`config.mk`:
```
export PLATFORM = asap7
export DESIGN_NAME = ram_port_arbiter
export DESIGN_NICKNAME = d
export VERILOG_FILES = /design/src/rtl/riscv_bus_pkg.sv /design/src/rtl/rr_arb2.sv /design/src/rtl/ram_port_arbiter.sv
export SDC_FILE = /design/constraint.sdc
export NUM_CORES = 1
export LEC_CHECK = 0
export ABC_AREA = 0
export BUFFER_PORTS_ARGS = -buffer_cell BUFx2_ASAP7_75t_R
export CORE_MARGIN = 1
export CORE_UTILIZATION = 42
export CORNER = BC
export CTS_CLUSTER_SIZE = 12
export DETAILED_ROUTE_END_ITERATION = 16
export GPL_TIMING_DRIVEN = 0
export PLACE_DENSITY = 0.79
export SYNTH_ARGS = -nofsm -noshare
export SYNTH_HDL_FRONTEND = slang
export SYNTH_SLANG_ARGS = --single-unit
```
`constraint.sdc`:
```
# times in ps, capacitances in fF
create_clock -name clk -period 180 [get_ports clk]
set_clock_uncertainty 15 [all_clocks]
set_input_delay 18 -clock clk [delete_from_list [all_inputs] [get_ports clk]]
set_output_delay 18 -clock clk [all_outputs]
set_load 1 [all_outputs]
```
`src/rtl/riscv_bus_pkg.sv`:
```
// Shared bus types and RAM memory-map defaults for the SoC fabric.
package riscv_bus_pkg;

    localparam int unsigned ADDR_W = 32;
    localparam int unsigned DATA_W = 32;
    localparam int unsigned STRB_W = 4;

    localparam logic [ADDR_W-1:0] RAM_BASE_DEFAULT = 32'h0000_0000;
    localparam logic [ADDR_W-1:0] RAM_SIZE_DEFAULT = 32'h0040_0000;

    typedef enum logic [1:0] {
        IDLE = 2'd0,
        BUSY = 2'd1,
        ERR  = 2'd2
    } arb_state_e;

    typedef struct packed {
        logic              we;
        logic [ADDR_W-1:0] addr;
        logic [DATA_W-1:0] wdata;
        logic [STRB_W-1:0] wstrb;
    } bus_req_t;

    // Unsigned offset compare: addresses below base wrap to a huge offset and fall out.
    function automatic logic in_window(input logic [ADDR_W-1:0] addr,
                                       input logic [ADDR_W-1:0] base,
                                       input logic [ADDR_W-1:0] size);
        logic [ADDR_W-1:0] offs;
        offs = addr - base;
        return offs < size;
    endfunction

endpackage

```
`src/rtl/rr_arb2.sv`:
```
// Two-way round-robin pick: on contention the master that was not granted last wins.
module rr_arb2 (
    input  logic [1:0] req,
    input  logic       last,
    output logic       valid_c,
    output logic       pick_c
);

    always_comb begin
        valid_c = |req;
        pick_c  = 1'b0;
        if (req[0] && req[1]) begin
            pick_c = ~last;
        end else if (req[1]) begin
            pick_c = 1'b1;
        end
    end

endmodule

```
`src/rtl/ram_port_arbiter.sv`:
```
// Two-master arbiter/sequencer for the single RAM slave port; one transaction in flight.
// Optional bus watchdog enabled by defining BUS_TIMEOUT_EN.
module ram_port_arbiter
    import riscv_bus_pkg::*;
#(
    parameter logic [ADDR_W-1:0] RAM_BASE       = RAM_BASE_DEFAULT,
    parameter logic [ADDR_W-1:0] RAM_SIZE       = RAM_SIZE_DEFAULT,
    parameter int unsigned       TIMEOUT_CYCLES = 256
) (
    input  logic              clk,
    input  logic              rst_n,
    input  logic              m0_req,
    input  logic              m0_we,
    input  logic [ADDR_W-1:0] m0_addr,
    input  logic [DATA_W-1:0] m0_wdata,
    input  logic [STRB_W-1:0] m0_wstrb,
    output logic [DATA_W-1:0] m0_rdata,
    output logic              m0_ready,
    output logic              m0_error,
    input  logic              m1_req,
    input  logic              m1_we,
    input  logic [ADDR_W-1:0] m1_addr,
    input  logic [DATA_W-1:0] m1_wdata,
    input  logic [STRB_W-1:0] m1_wstrb,
    output logic [DATA_W-1:0] m1_rdata,
    output logic              m1_ready,
    output logic              m1_error,
    output logic              s_req,
    output logic              s_we,
    output logic [ADDR_W-1:0] s_addr,
    output logic [DATA_W-1:0] s_wdata,
    output logic [STRB_W-1:0] s_wstrb,
    input  logic [DATA_W-1:0] s_rdata,
    input  logic              s_ready,
    output logic              grant_id
);

    arb_state_e        state;
    bus_req_t          pay;
    bus_req_t          win_pl;
    logic              last;
    logic              gnt_valid_c;
    logic              gnt_pick_c;
    logic              resp_valid_c;
    logic              resp_err_c;
    logic [DATA_W-1:0] resp_rdata_c;
    logic              timeout_c;

    rr_arb2 u_rr_arb2 (
        .req     ({m1_req, m0_req}),
        .last    (last),
        .valid_c (gnt_valid_c),
        .pick_c  (gnt_pick_c)
    );

    assign win_pl = gnt_pick_c ? bus_req_t'{m1_we, m1_addr, m1_wdata, m1_wstrb}
                               : bus_req_t'{m0_we, m0_addr, m0_wdata, m0_wstrb};

`ifdef BUS_TIMEOUT_EN
    localparam int unsigned CNT_W = $clog2(TIMEOUT_CYCLES + 1);
    logic [CNT_W-1:0] cnt;

    always_ff @(posedge clk or negedge rst_n) begin
        if (!rst_n) begin
            cnt <= '0;
        end else if (state == IDLE) begin
            cnt <= '0;
        end else if (state == BUSY && !s_ready) begin
            cnt <= cnt + CNT_W'(1);
        end
    end

    assign timeout_c = (state == BUSY) && !s_ready && (cnt == CNT_W'(TIMEOUT_CYCLES - 1));
`else
    assign timeout_c = 1'b0;
`endif

    // Sequencer: grant, payload latch, slave request and return to IDLE.
    always_ff @(posedge clk or negedge rst_n) begin
        if (!rst_n) begin
            state    <= IDLE;
            s_req    <= 1'b0;
            pay      <= '0;
            grant_id <= 1'b0;
            last     <= 1'b1;
        end else begin
            case (state)
                IDLE: begin
                    if (gnt_valid_c) begin
                        pay      <= win_pl;
                        grant_id <= gnt_pick_c;
                        last     <= gnt_pick_c;
                        if (in_window(win_pl.addr, RAM_BASE, RAM_SIZE)) begin
                            state <= BUSY;
                            s_req <= 1'b1;
                        end else begin
                            state <= ERR;
                        end
                    end
                end
                BUSY: begin
                    if (s_ready || timeout_c) begin
                        s_req <= 1'b0;
                        state <= IDLE;
                    end
                end
                ERR: begin
                    state <= IDLE;
                end
                default: begin
                    state <= IDLE;
                    s_req <= 1'b0;
                end
            endcase
        end
    end

    assign s_we    = pay.we;
    assign s_addr  = pay.addr;
    assign s_wdata = pay.wdata;
    assign s_wstrb = pay.wstrb;

    // Response is combinational off the completing cycle; stray s_ready outside BUSY is dropped.
    always_comb begin
        resp_valid_c = 1'b0;
        resp_err_c   = 1'b0;
        resp_rdata_c = '0;
        case (state)
            BUSY: begin
                if (s_ready) begin
                    resp_valid_c = 1'b1;
                    resp_rdata_c = pay.we ? '0 : s_rdata;
                end else if (timeout_c) begin
                    resp_valid_c = 1'b1;
                    resp_err_c   = 1'b1;
                end
            end
            ERR: begin
                resp_valid_c = 1'b1;
                resp_err_c   = 1'b1;
            end
            default: ;
        endcase
    end

    assign m0_ready = resp_valid_c && !grant_id;
    assign m0_error = resp_err_c && !grant_id;
    assign m0_rdata = (resp_valid_c && !grant_id) ? resp_rdata_c : '0;
    assign m1_ready = resp_valid_c && grant_id;
    assign m1_error = resp_err_c && grant_id;
    assign m1_rdata = (resp_valid_c && grant_id) ? resp_rdata_c : '0;

endmodule

```
After elaboration in Yosys (flattened, before gate mapping)
Index checks and enable logic that the tools add are counted.
{"block": "totals", "ff_bits": 74, "inputBits": 175, "elab_cells": 46}
{"block": "classes", "order_cmp": 1, "n_eq_ne": 5, "mux": 19, "bitwise": 2, "n_reduce_logical": 11}
{"operator": "32-bit 2-to-1 mux", "count": 5}
{"operator": "69-bit 2-to-1 mux", "count": 1}
{"operator": "32-bit by 23-bit less-than comparator with 1-bit output, second input constant", "count": 1}
{"operator": "1-bit 2-to-1 mux", "count": 7}
{"operator": "2-bit 2-to-1 mux", "count": 3}
{"operator": "2-bit != test, second input constant", "count": 3}
{"operator": "1-bit logical AND", "count": 5}
{"operator": "2-bit one-hot mux with 2 select lines", "count": 1}
{"operator": "2-bit AND reduction", "count": 2}
{"operator": "4-bit AND reduction", "count": 1}
{"operator": "1-bit one-hot mux with 3 select lines", "count": 1}
{"operator": "2-bit by 1-bit == test with 1-bit output, second input constant", "count": 1}
{"operator": "2-bit == test, second input constant", "count": 1}
{"operator": "2-bit logical NOT", "count": 1}
{"operator": "1-bit inverter", "count": 2}
{"operator": "1-bit one-hot mux with 2 select lines", "count": 1}
{"operator": "2-bit OR reduction", "count": 1}
{"operator": "1-bit logical NOT", "count": 1}

Longest topological paths before layout
Gate-level depths: netlist of run 1.
{"block": "depth", "word_depth": 7, "mapped_depth": 7, "mapped_depth_nobuf": 6}

Cells and area by module
A second synthesis of run 1 with hierarchy kept.
{"block": "hier_totals", "cells_unflattened": 566, "hier_area_um2": 69.620}
{"mod": "ram_port_arbiter", "n_inst": 1, "cells_each": 563, "area_per_inst_um2": 69.357, "seq_area_each_um2": 28.052}
{"mod": "rr_arb2", "n_inst": 1, "cells_each": 3, "area_per_inst_um2": 0.262, "seq_area_each_um2": 0.000}

Worst setup path after synthesis of run 1
No wires, ideal clock.
{"block": "synth_timing", "path_type": "flip-flop to flip-flop", "start": "reg state[0]", "end": "reg pay (netlist bit s_wdata[10])", "arrival_ps": 172.3, "t_required_ps": 149.8, "path_slack_ps": -22.5, "stages_incl_launch_ff": 7, "n_path_buf": 2, "period_less_slack_ps": 202.5, "path_cell_list": "DFFASRHQNx1 > AND2x2 > OA21x2 > BUFx2 > BUFx2 > OA211x2 > AOI21x1"}
{"block": "synth_via", "elab_chain_cells": 2}
{"element": "start: declaration", "line": "ram_port_arbiter.sv:38", "source": "arb_state_e state;"}
{"element": "start signal: assignment", "line": "ram_port_arbiter.sv:81", "source": "state <= IDLE;"}
{"element": "start signal: assignment", "line": "ram_port_arbiter.sv:94", "source": "state <= BUSY;"}
{"element": "start signal: assignment", "line": "ram_port_arbiter.sv:97", "source": "state <= ERR;"}
{"element": "2-bit logical NOT", "line": "ram_port_arbiter.sv:87", "source": "case (state)"}
{"element": "2-bit AND reduction (no line)"}
{"element": "end signal: assignment", "line": "ram_port_arbiter.sv:90", "source": "pay <= win_pl;"}
{"element": "end: declaration", "line": "ram_port_arbiter.sv:39", "source": "bus_req_t pay;"}
Every way passes these cells.
A chain may end at the register's enable or synchronous reset.

Worst setup path after layout of run 1
{"block": "layout_timing", "start": "reg state[1]", "end": "out m0_rdata[11]"}
{"block": "layout_via", "elab_chain_cells": 4, "elab_cells_between_ends": 6, "classes_between": "eq/ne (2); mux (3); reduce/logical (1)"}
{"element": "2-bit == test or 2-bit by 1-bit == test with 1-bit output (tied branches)", "line": "ram_port_arbiter.sv:128", "source": "case (state)"}
{"element": "1-bit one-hot mux with 2 select lines", "line": "ram_port_arbiter.sv:128"}
{"element": "1-bit logical AND", "line": "ram_port_arbiter.sv:148", "source": "assign m0_rdata = (resp_valid_c && !grant_id) ? resp_rdata_c : '0;"}
{"element": "32-bit 2-to-1 mux *", "line": "ram_port_arbiter.sv:148"}
{"element": "end: declaration", "line": "ram_port_arbiter.sv:17", "source": "output logic [DATA_W-1:0] m0_rdata,"}
Mark *: on every way between the ends. The rest lies on a longest branch, timed or not.

==> flow_summary.ini, run 1 <==
[clock_tree]
clkLatencyLatePin_ps = 48
cts_root_buf = BUFx4
htreeDepth = 3
cts_buffer_depth = 2
numClockSinks = 74
cts_tree = built
cts_made_buffers = 9
clkTransAtPathRegs_ps = 18

[drt]
drtIter0Drc = 257
ant_nets = 0
wl_m3_mm = 1.47
wl_m2_um = 800
drc = 0
wl_m4_um = 478
first_pass_iters = 4
routed_wl_mm = 2.98
avgViaCountPerCell = 6.35
dr_total_vias = 8749
wire_per_inst_um = 2.17

[global_routing]
grt_usage = 0.150
busiest_layer = M3
m3_usage = 0.314
grt_pass1_wl_mm = 4.05
grt_start_max_net_pins = 75
m4_usage = 0.0757
grt_pass1_vias = 8013
grt_overflow_total = 0
m2_usage = 0.274

[flow_run]
drv_cap = 0

[sta]
min_period_over_period = 1.37
finalHoldViolCount = 0
rsz0062_at_grt = yes
holdWs_ps = 3.04
layout_min_cycle_time_ps = 247
relSlewSlack = 0.183
fmax_mhz = 4050
setup_viol = 142
tightest_slew_ps = 261
drv_slew = 0
fin_ws_ps = -66.9

[worst_setup_path]
path_cells = AND3x4, OA21x2, BUFx6f, AND3x1, BUFx3
worst-setup-path-type = reg2out
path_buf_inv = 2
cp_slowest_stage_delay_ps = 54
crit_family = flip-flops
start_kind = register
r2r_cells = 7
worstSetupEndpointType = primary output
critPathArrivalTime_ps = 214
r2r-end = s_wdata[14]
cp.required_ps = 147
critical_path.slowest_cell = DFFASRHQNx1
ff2ff_setup_slack_ps = -35
critPathMaxFanout = 5
r2r_start = state[1]

[logic_synthesis]
yosys.cell_types.count = 21
syn_inst = 565
syn-cell-area_um2 = 68.8
syn_area_per_cell_um2 = 0.122
synth-seq-area-share = 0.408
ys_warn_count = 1
synth_seq_cells = 74

[layout]
syn_to_final_growth_pct = 86.4
design_area_um2 = 128
layout-drive-gt1-share = 0.603
fillers = 680
n_antenna_cell = 0
nets = 1454

[placed_design]
dp_hpwl_mm = 1.69
place_congestion = 0.601
port_buffers = 312
dpl_cell_area_um2 = 98.2

[status]
violations = negative setup slack
status = complete, but fails checks

[floorplan]
coreArea_um2 = 162
die_y_um = 14.8
num_rows = 47
start_util = 0.425
die_area_um2 = 219
die_w_um = 14.8
top_level_ports = 314

[power_and_ir_drop]
irDropWorstVdd_mv = 6.09
power_density_nw_per_um2 = 19900
p_leak_nw = 73.1

[min_path]
min_path_cells = 6
hp-class = in2reg
hold-path-endpoint = s_addr[18]
worstHoldStart = m1_addr[18]
## layer usage
layer  up-vias  part of all wire
M7           -                 0
M5           0             0.077
M1        3177                 -
M4         212              0.16
M3         936              0.49
M6           0                 0
M2        4424              0.27
## final cells by class
type | instances | area [um2] | area share
tie cells | 74 | 3.24 | 0.0252
flip-flops and latches | 74 | 28.1 | 0.219
multi-input cells | 307 | 31.7 | 0.247
inverters | 143 | 6.31 | 0.0492
repair buffers | 631 | 48.8 | 0.381
plain buffers | 39 | 5.29 | 0.0413
clock inverters | 2 | 0.175 | 0.00136
clock buffers | 13 | 1.85 | 0.0144
well taps | 94 | 2.74 | 0.0214
## worst register-to-register path: cells and delay by family, from the launching register on
| kind | cells | stage delay (ps) |
|---|---|---|
| buffers and inverters | 3 | 57 |
| and+or+nand+nor | 1 | 15 |
| DFF | 1 | 55 |
| AOI/OAI and AO/OA | 3 | 60 |
## worst max-delay path by stage
stage / from / end / slack, ps / cells after the start
after detailed placement: state[0] / m0_rdata[17] / -38 / 6
after floorplan: state[0] / s_wdata[10] / -10 / 6
final: state[1] / m0_rdata[11] / -67 / 5
after global routing: state[1] / m0_rdata[5] / -74 / 6
after CTS: state[0] / m0_rdata[23] / -64 / 6
after global placement: state[0] / m0_rdata[21] / -38 / 6
## cell usage in the layout (no fill, tap or decap), drive strengths merged, types with 3 or more instances in the layout
master / count
OR3: 4
AND2: 5
TIEHI: 74
OA211: 70
OAI21: 3
OR4: 4
OA21: 9
DFFASRHQN: 74
INV: 145
BUF: 683
AND3: 68
AOI21: 68
NAND2: 69
## metrics by stage
stage | utilization | total power [mW] | cells | TNS (ps) | setup WS, ps
3_3_place_gp | 0.607 | 1.74 | 1044 | -3323 | -38.0
6_report | 0.793 | 2.55 | 1377 | -6118 | -66.9
5_1_grt | 0.793 | 2.61 | 1377 | -7023 | -74.2
4_1_cts | 0.758 | 2.46 | 1310 | -5819 | -63.9
3_5_place_dp | 0.607 | 1.74 | 1044 | -3334 | -37.8
2_1_floorplan | - | 1.39 | 638 | -666 | -9.75
## where the power goes
| group | switching, mW | leakage [nW] | internal, mW |
|---|---|---|---|
| Sequential | 0.128 | 8.95 | 0.759 |
| Clock | 0.233 | 1.73 | 0.276 |
| Combinational | 0.530 | 62.4 | 0.627 |
| Total | 0.890 | 73.1 | 1.66 |
## synthesized netlist by cell type
cell type	n	share of area
OAI21x1	3	0.0051
AO21x1	2	0.0025
INVx4	1	0.0013
OR3x1	3	0.0038
OR4x1	4	0.0059
AND2x2	4	0.0051
OA21x2	7	0.010
OA211x2	70	0.12
AOI21x1	68	0.12
DFFASRHQNx1	74	0.41
OR3x2	1	0.0015
AND3x1	68	0.086
BUFx2	36	0.038
BUFx3	6	0.0076
NOR2x1	2	0.0025
BUFx6f	1	0.0021
NAND2x1	69	0.088
TIEHIx1	1	0.00064
INVx1	142	0.090
AO32x1	2	0.0034
AO211x2	1	0.0034
## state kept, by name, summed over array words and instances, names as in the netlist
signal / cells
s_we: 1
state: 2
s_addr: 32
s_req: 1
grant_id: 1
last: 1
s_wdata: 32
s_wstrb: 4
## timing repair
item                       4_1_cts  5_1_grt
hold buffers                   219       60
hold endpoints to repair        73       34
resized for setup              136       33
setup buffers                   20        8
pin swaps                       85       46
gates cloned                    14        3
setup endpoints to repair      138      142
## logic make-up (layout without fill, tap and decap cells)
| group | count (synthesis) | in the layout | share of synthesized area |
|---|---|---|---|
| AOI/OAI and AO/OA | 153 | 155 | 0.259 |
| and+or+nand+nor | 151 | 152 | 0.193 |
| buffers and inverters | 186 | 828 | 0.139 |
| DFF | 74 | 74 | 0.408 |
| other | 1 | 74 | 0.000636 |
Note: power is estimated with default switching activity, not from simulation.
==> run 2, diff against run 1 <==
--- a/config.mk
+++ b/config.mk
@@ -9,2 +9,3 @@
 export BUFFER_PORTS_ARGS = -buffer_cell BUFx2_ASAP7_75t_R
+export CORE_ASPECT_RATIO = 0.6
 export CORE_MARGIN = 1
@@ -14,2 +15,3 @@
 export DETAILED_ROUTE_END_ITERATION = 16
+export GPL_ROUTABILITY_DRIVEN = 0
 export GPL_TIMING_DRIVEN = 0
==> constraint.sdc (replaced) <==
# times in ps, capacitances in fF
create_clock -name clk -period 180 [get_ports clk]
set_clock_uncertainty 15 [all_clocks]
set_input_delay 36 -clock clk [delete_from_list [all_inputs] [get_ports clk]]
set_output_delay 36 -clock clk [all_outputs]
set_load 1 [all_outputs]
==> flow_summary.ini, run 2 (synthesized netlist as in run 1, its figures left out) <==
[floorplan]
start_util = 0.430
die_w_um = 18.5
die_y_um = 11.9
coreArea_um2 = 160
top_level_ports = 314
die_area_um2 = 221
num_rows = 36

[clock_tree]
cts_made_buffers = 9
clkLatencyLatePin_ps = 48
cts_tree = built
cts_buffer_depth = 2
clkTransAtPathRegs_ps = 20
cts_root_buf = BUFx4
numClockSinks = 74
htreeDepth = 3

[drt]
dr_total_vias = 7376
avgViaCountPerCell = 6.21
drc = 0
wire_per_inst_um = 1.96
first_pass_iters = 4
drtIter0Drc = 149
ant_nets = 0
routed_wl_mm = 2.32

[layout]
mostFrequentLayoutCells = BUFx2, INVx1, DFFASRHQNx1, TIEHIx1, OA211x2
layout_commonest_cell = BUFx2
design_area_um2 = 115
syn_to_final_growth_pct = 66.6
nets = 1286
fillers = 819
final_util = 0.716
n_antenna_cell = 0
layout-drive-gt1-share = 0.547

[worst_setup_path]
cp.required_ps = 129
r2r_start = state[1]
r2r-end = s_addr[7]
critPathMaxFanout = 10
ff2ff_setup_slack_ps = -30
r2r_cells = 7
start_kind = register
worstSetupEndpointType = primary output
critPathArrivalTime_ps = 209
worst-setup-path-type = reg2out

[global_routing]
grt_overflow_total = 0
grt_pass1_vias = 7158
grt_start_max_net_pins = 75
grt_usage = 0.126
grt_pass1_wl_mm = 3.55

[sta]
drv_slew = 0
fmax_mhz = 3840
finalHoldViolCount = 0
rsz0062_at_grt = yes
fin_ws_ps = -80.2
relSlewSlack = 0.117
min_period_over_period = 1.45
setup_viol = 140
layout_min_cycle_time_ps = 260
tightest_slew_ps = 283

[power_and_ir_drop]
p_leak_nw = 64.0
power_density_nw_per_um2 = 20600
total_power_mw = 2.36
irDropWorstVdd_mv = 8.14

[min_path]
worstHoldStart = s_ready
min_path_cells = 4
hold-path-endpoint = state[0]
hp-class = in2reg

[placed_design]
dpl_cell_area_um2 = 98.6
port_buffers = 312
dp_hpwl_mm = 1.70

[flow_run]
drv_cap = 0

[status]
status = complete, but fails checks
violations = negative setup slack
## run 2: cell type report
class	instances	area [um2]	share of cell area
multi-input combinational	304	31.6	0.276
buffer	42	5.37	0.0468
clock buffer	12	1.46	0.0127
tie	74	3.24	0.0282
clock inverter	4	0.583	0.00509
tap	72	2.10	0.0183
inverter	143	6.33	0.0552
sequential	74	28.1	0.245
timing repair buffer	463	35.9	0.313
## run 2: worst max path at each step
stage / start / slack, ps / depth (start not counted) / endpoint
floorplan: state[0] / -23 / 5 / m0_rdata[22]
global placement: state[0] / -50 / 6 / m0_rdata[12]
detailed placement: state[0] / -50 / 6 / m0_rdata[12]
CTS: state[0] / -80 / 6 / m1_rdata[29]
global route: state[0] / -87 / 6 / m1_rdata[29]
finish: state[1] / -80 / 5 / m1_rdata[29]
## run 2: per-layer routing
metal,track usage,wire length (um),vias to the layer above,share of wire
M7,0,0,-,0
M5,0.0478,152,0,0.065
M4,0.0769,416,154,0.18
M2,0.265,770,3760,0.33
M1,-,-,2837,-
M6,0,0,0,0
M3,0.235,984,625,0.42
## run 2: per-stage QoR
step / setup WS (ps) / setup TNS (ps) / hold slack (ps) / instances
floorplan: -22.8 / -1769 / -4.79 / 638
global placement: -49.9 / -4545 / 24.0 / 1022
detailed placement: -49.6 / -4579 / 24.3 / 1022
CTS: -80.2 / -6869 / 0.0548 / 1184
global route: -87.0 / -7745 / 0.0838 / 1188
finish: -80.2 / -7033 / 1.92 / 1188
## run 2: worst max-delay path, cell delays in order, from the launching register on
cell and delay, ps:
DFFASRHQNx1 55, AND3x4 26, OA21x2 25, BUFx6f 19
AND3x1 20, BUFx3 13
## run 2: repair_timing
item | CTS | global route
gates cloned | 9 | 0
hold buffers | 119 | 3
pin swaps | 37 | 14
endpoints found under the hold margin | 67 | 3
setup buffers | 19 | 3
setup endpoints to repair | 139 | 144
resized for setup | 92 | 16
## run 2: where the power goes
part | switching (mW) | internal, mW
clock | 0.244 | 0.217
combinational | 0.471 | 0.550
sequential | 0.124 | 0.758
total | 0.839 | 1.53
==> run 3, diff against run 2 <==
- MAX_ROUTING_LAYER: not set -> M5
- REMOVE_ABC_BUFFERS: not set -> 1
- SLEW_MARGIN: not set -> 20
==> flow_summary.ini, run 3 (synthesized netlist as in run 1, its figures left out) <==
[status]
status = complete, but fails checks
violations = negative setup slack

[global_routing]
grt_overflow_total = 0
grt_pass1_vias = 7247
grt_pass1_wl_mm = 3.77
grt_start_max_net_pins = 75
grt_usage = 0.177

[drt]
dr_total_vias = 7620
drtIter0Drc = 160
ant_nets = 0
first_pass_iters = 4
avgViaCountPerCell = 6.65
routed_wl_mm = 2.54
drc = 0
wire_per_inst_um = 2.21

[floorplan]
num_rows = 36
start_util = 0.430
die_w_um = 18.5
die_area_um2 = 221
top_level_ports = 314
coreArea_um2 = 160
die_y_um = 11.9

[sta]
layout_min_cycle_time_ps = 259
holdWs_ps = 0.794
fmax_mhz = 3860
fin_ws_ps = -79.1
drv_slew = 0
min_period_over_period = 1.44
relSlewSlack = 0.816
setup_viol = 144
finalHoldViolCount = 0
tightest_slew_ps = 59.0
rsz0062_at_grt = yes

[clock_tree]
cts_buffer_depth = 2
clkTransAtPathRegs_ps = 18
cts_tree = built
clkLatencyLatePin_ps = 46
htreeDepth = 3
numClockSinks = 74
cts_root_buf = BUFx4
cts_made_buffers = 9

[placed_design]
dp_hpwl_mm = 1.54
pre_cts_ws_ps = -95.2
port_buffers = 313
dpl_cell_area_um2 = 96.2
place_inst = 993

[layout]
multi_input_area_um2 = 33.9
design_area_um2 = 112
layout-drive-gt1-share = 0.529
stdcell_count = 1146
nets = 1246
seq_area_um2 = 28.1
layout_commonest_cell = BUFx2
n_antenna_cell = 0
fillers = 763
syn_to_final_growth_pct = 62.8
mostFrequentLayoutCells = BUFx2, INVx1, BUFx3

[worst_setup_path]
cp.required_ps = 129
crit_family = simple AND/OR/NAND/NOR gates
critPathMaxFanout = 16
path_buf_inv = 2
critPathArrivalTime_ps = 208
critical_path.slowest_cell = DFFASRHQNx1
path_cells = BUFx3, AND3x4, AND2x6, AND3x1, BUFx2
worst-setup-path-type = reg2out
cp_slowest_stage_delay_ps = 49
start_kind = register
worstSetupEndpointType = primary output

[power_and_ir_drop]
irDropWorstVdd_mv = 9.13
power_density_nw_per_um2 = 20500
p_leak_nw = 62.9

[flow_run]
drv_cap = 0

[min_path]
hp-class = in2reg
## run 3: metrics by stage
stage	total power, mW	util	setup TNS (ps)
after floorplan	1.40	-	-21983
after global placement	1.76	0.585	-28038
after detailed placement	1.74	0.601	-10745
after CTS	2.27	0.690	-7225
after global routing	2.37	0.699	-8420
final	2.30	0.699	-7766
## run 3: routing by layer
metal / GRT usage / wire (um) / vias up
M7: - / 0 / -
M6: - / 0 / 0
M5: 0.0568 / 192 / 0
M4: 0.0757 / 478 / 210
M3: 0.239 / 1060 / 838
M2: 0.303 / 807 / 3776
M1: - / - / 2796
## run 3: tightest hold or removal path, stage by stage
cell and delay [ps]:
BUFx2 11, NAND2x1 7, OA211x2 17, AOI21x1 6
## run 3: cell type report
type | instances | area share
repair buffers | 443 | 0.329
clock buffers | 10 | 0.0103
tie cells | 74 | 0.0289
clock inverters | 4 | 0.00300
well taps | 72 | 0.0188
flip-flops and latches | 74 | 0.251
inverters | 143 | 0.0567
multi-input cells | 326 | 0.303
## run 3: power by group
| part | switching [mW] | leakage (nW) | total [mW] | internal [mW] |
|---|---|---|---|---|
| Clock | 0.225 | 1.16 | 0.396 | 0.171 |
| Sequential | 0.119 | 8.95 | 0.875 | 0.756 |
| Combinational | 0.492 | 52.8 | 1.03 | 0.536 |
| Total | 0.836 | 62.9 | 2.30 | 1.46 |
## run 3: worst paths after layout
kind                             start            to  slack (ps)  depth (start not counted)
hold / removal             m0_wdata[2]    s_wdata[2]         0.8                          4
min in group asynchronous        rst_n    s_addr[11]           2                          3
setup reg to reg              state[1]    s_addr[20]         -52                          7
setup / recovery              state[1]  m0_rdata[17]         -79                          5
max in group asynchronous        rst_n          last         119                          3
hold reg to reg            s_wdata[27]   s_wdata[27]          24                          1
## run 3: timing repair
item / 4_1_cts / 5_1_grt
cloned: 25 / 0
setup endpoints to repair: 141 / 144
hold buffers: 85 / 4
endpoints found under the hold margin: 60 / 11
gates resized for setup: 89 / 4
pin swaps: 34 / 24
setup buffers: 17 / 7
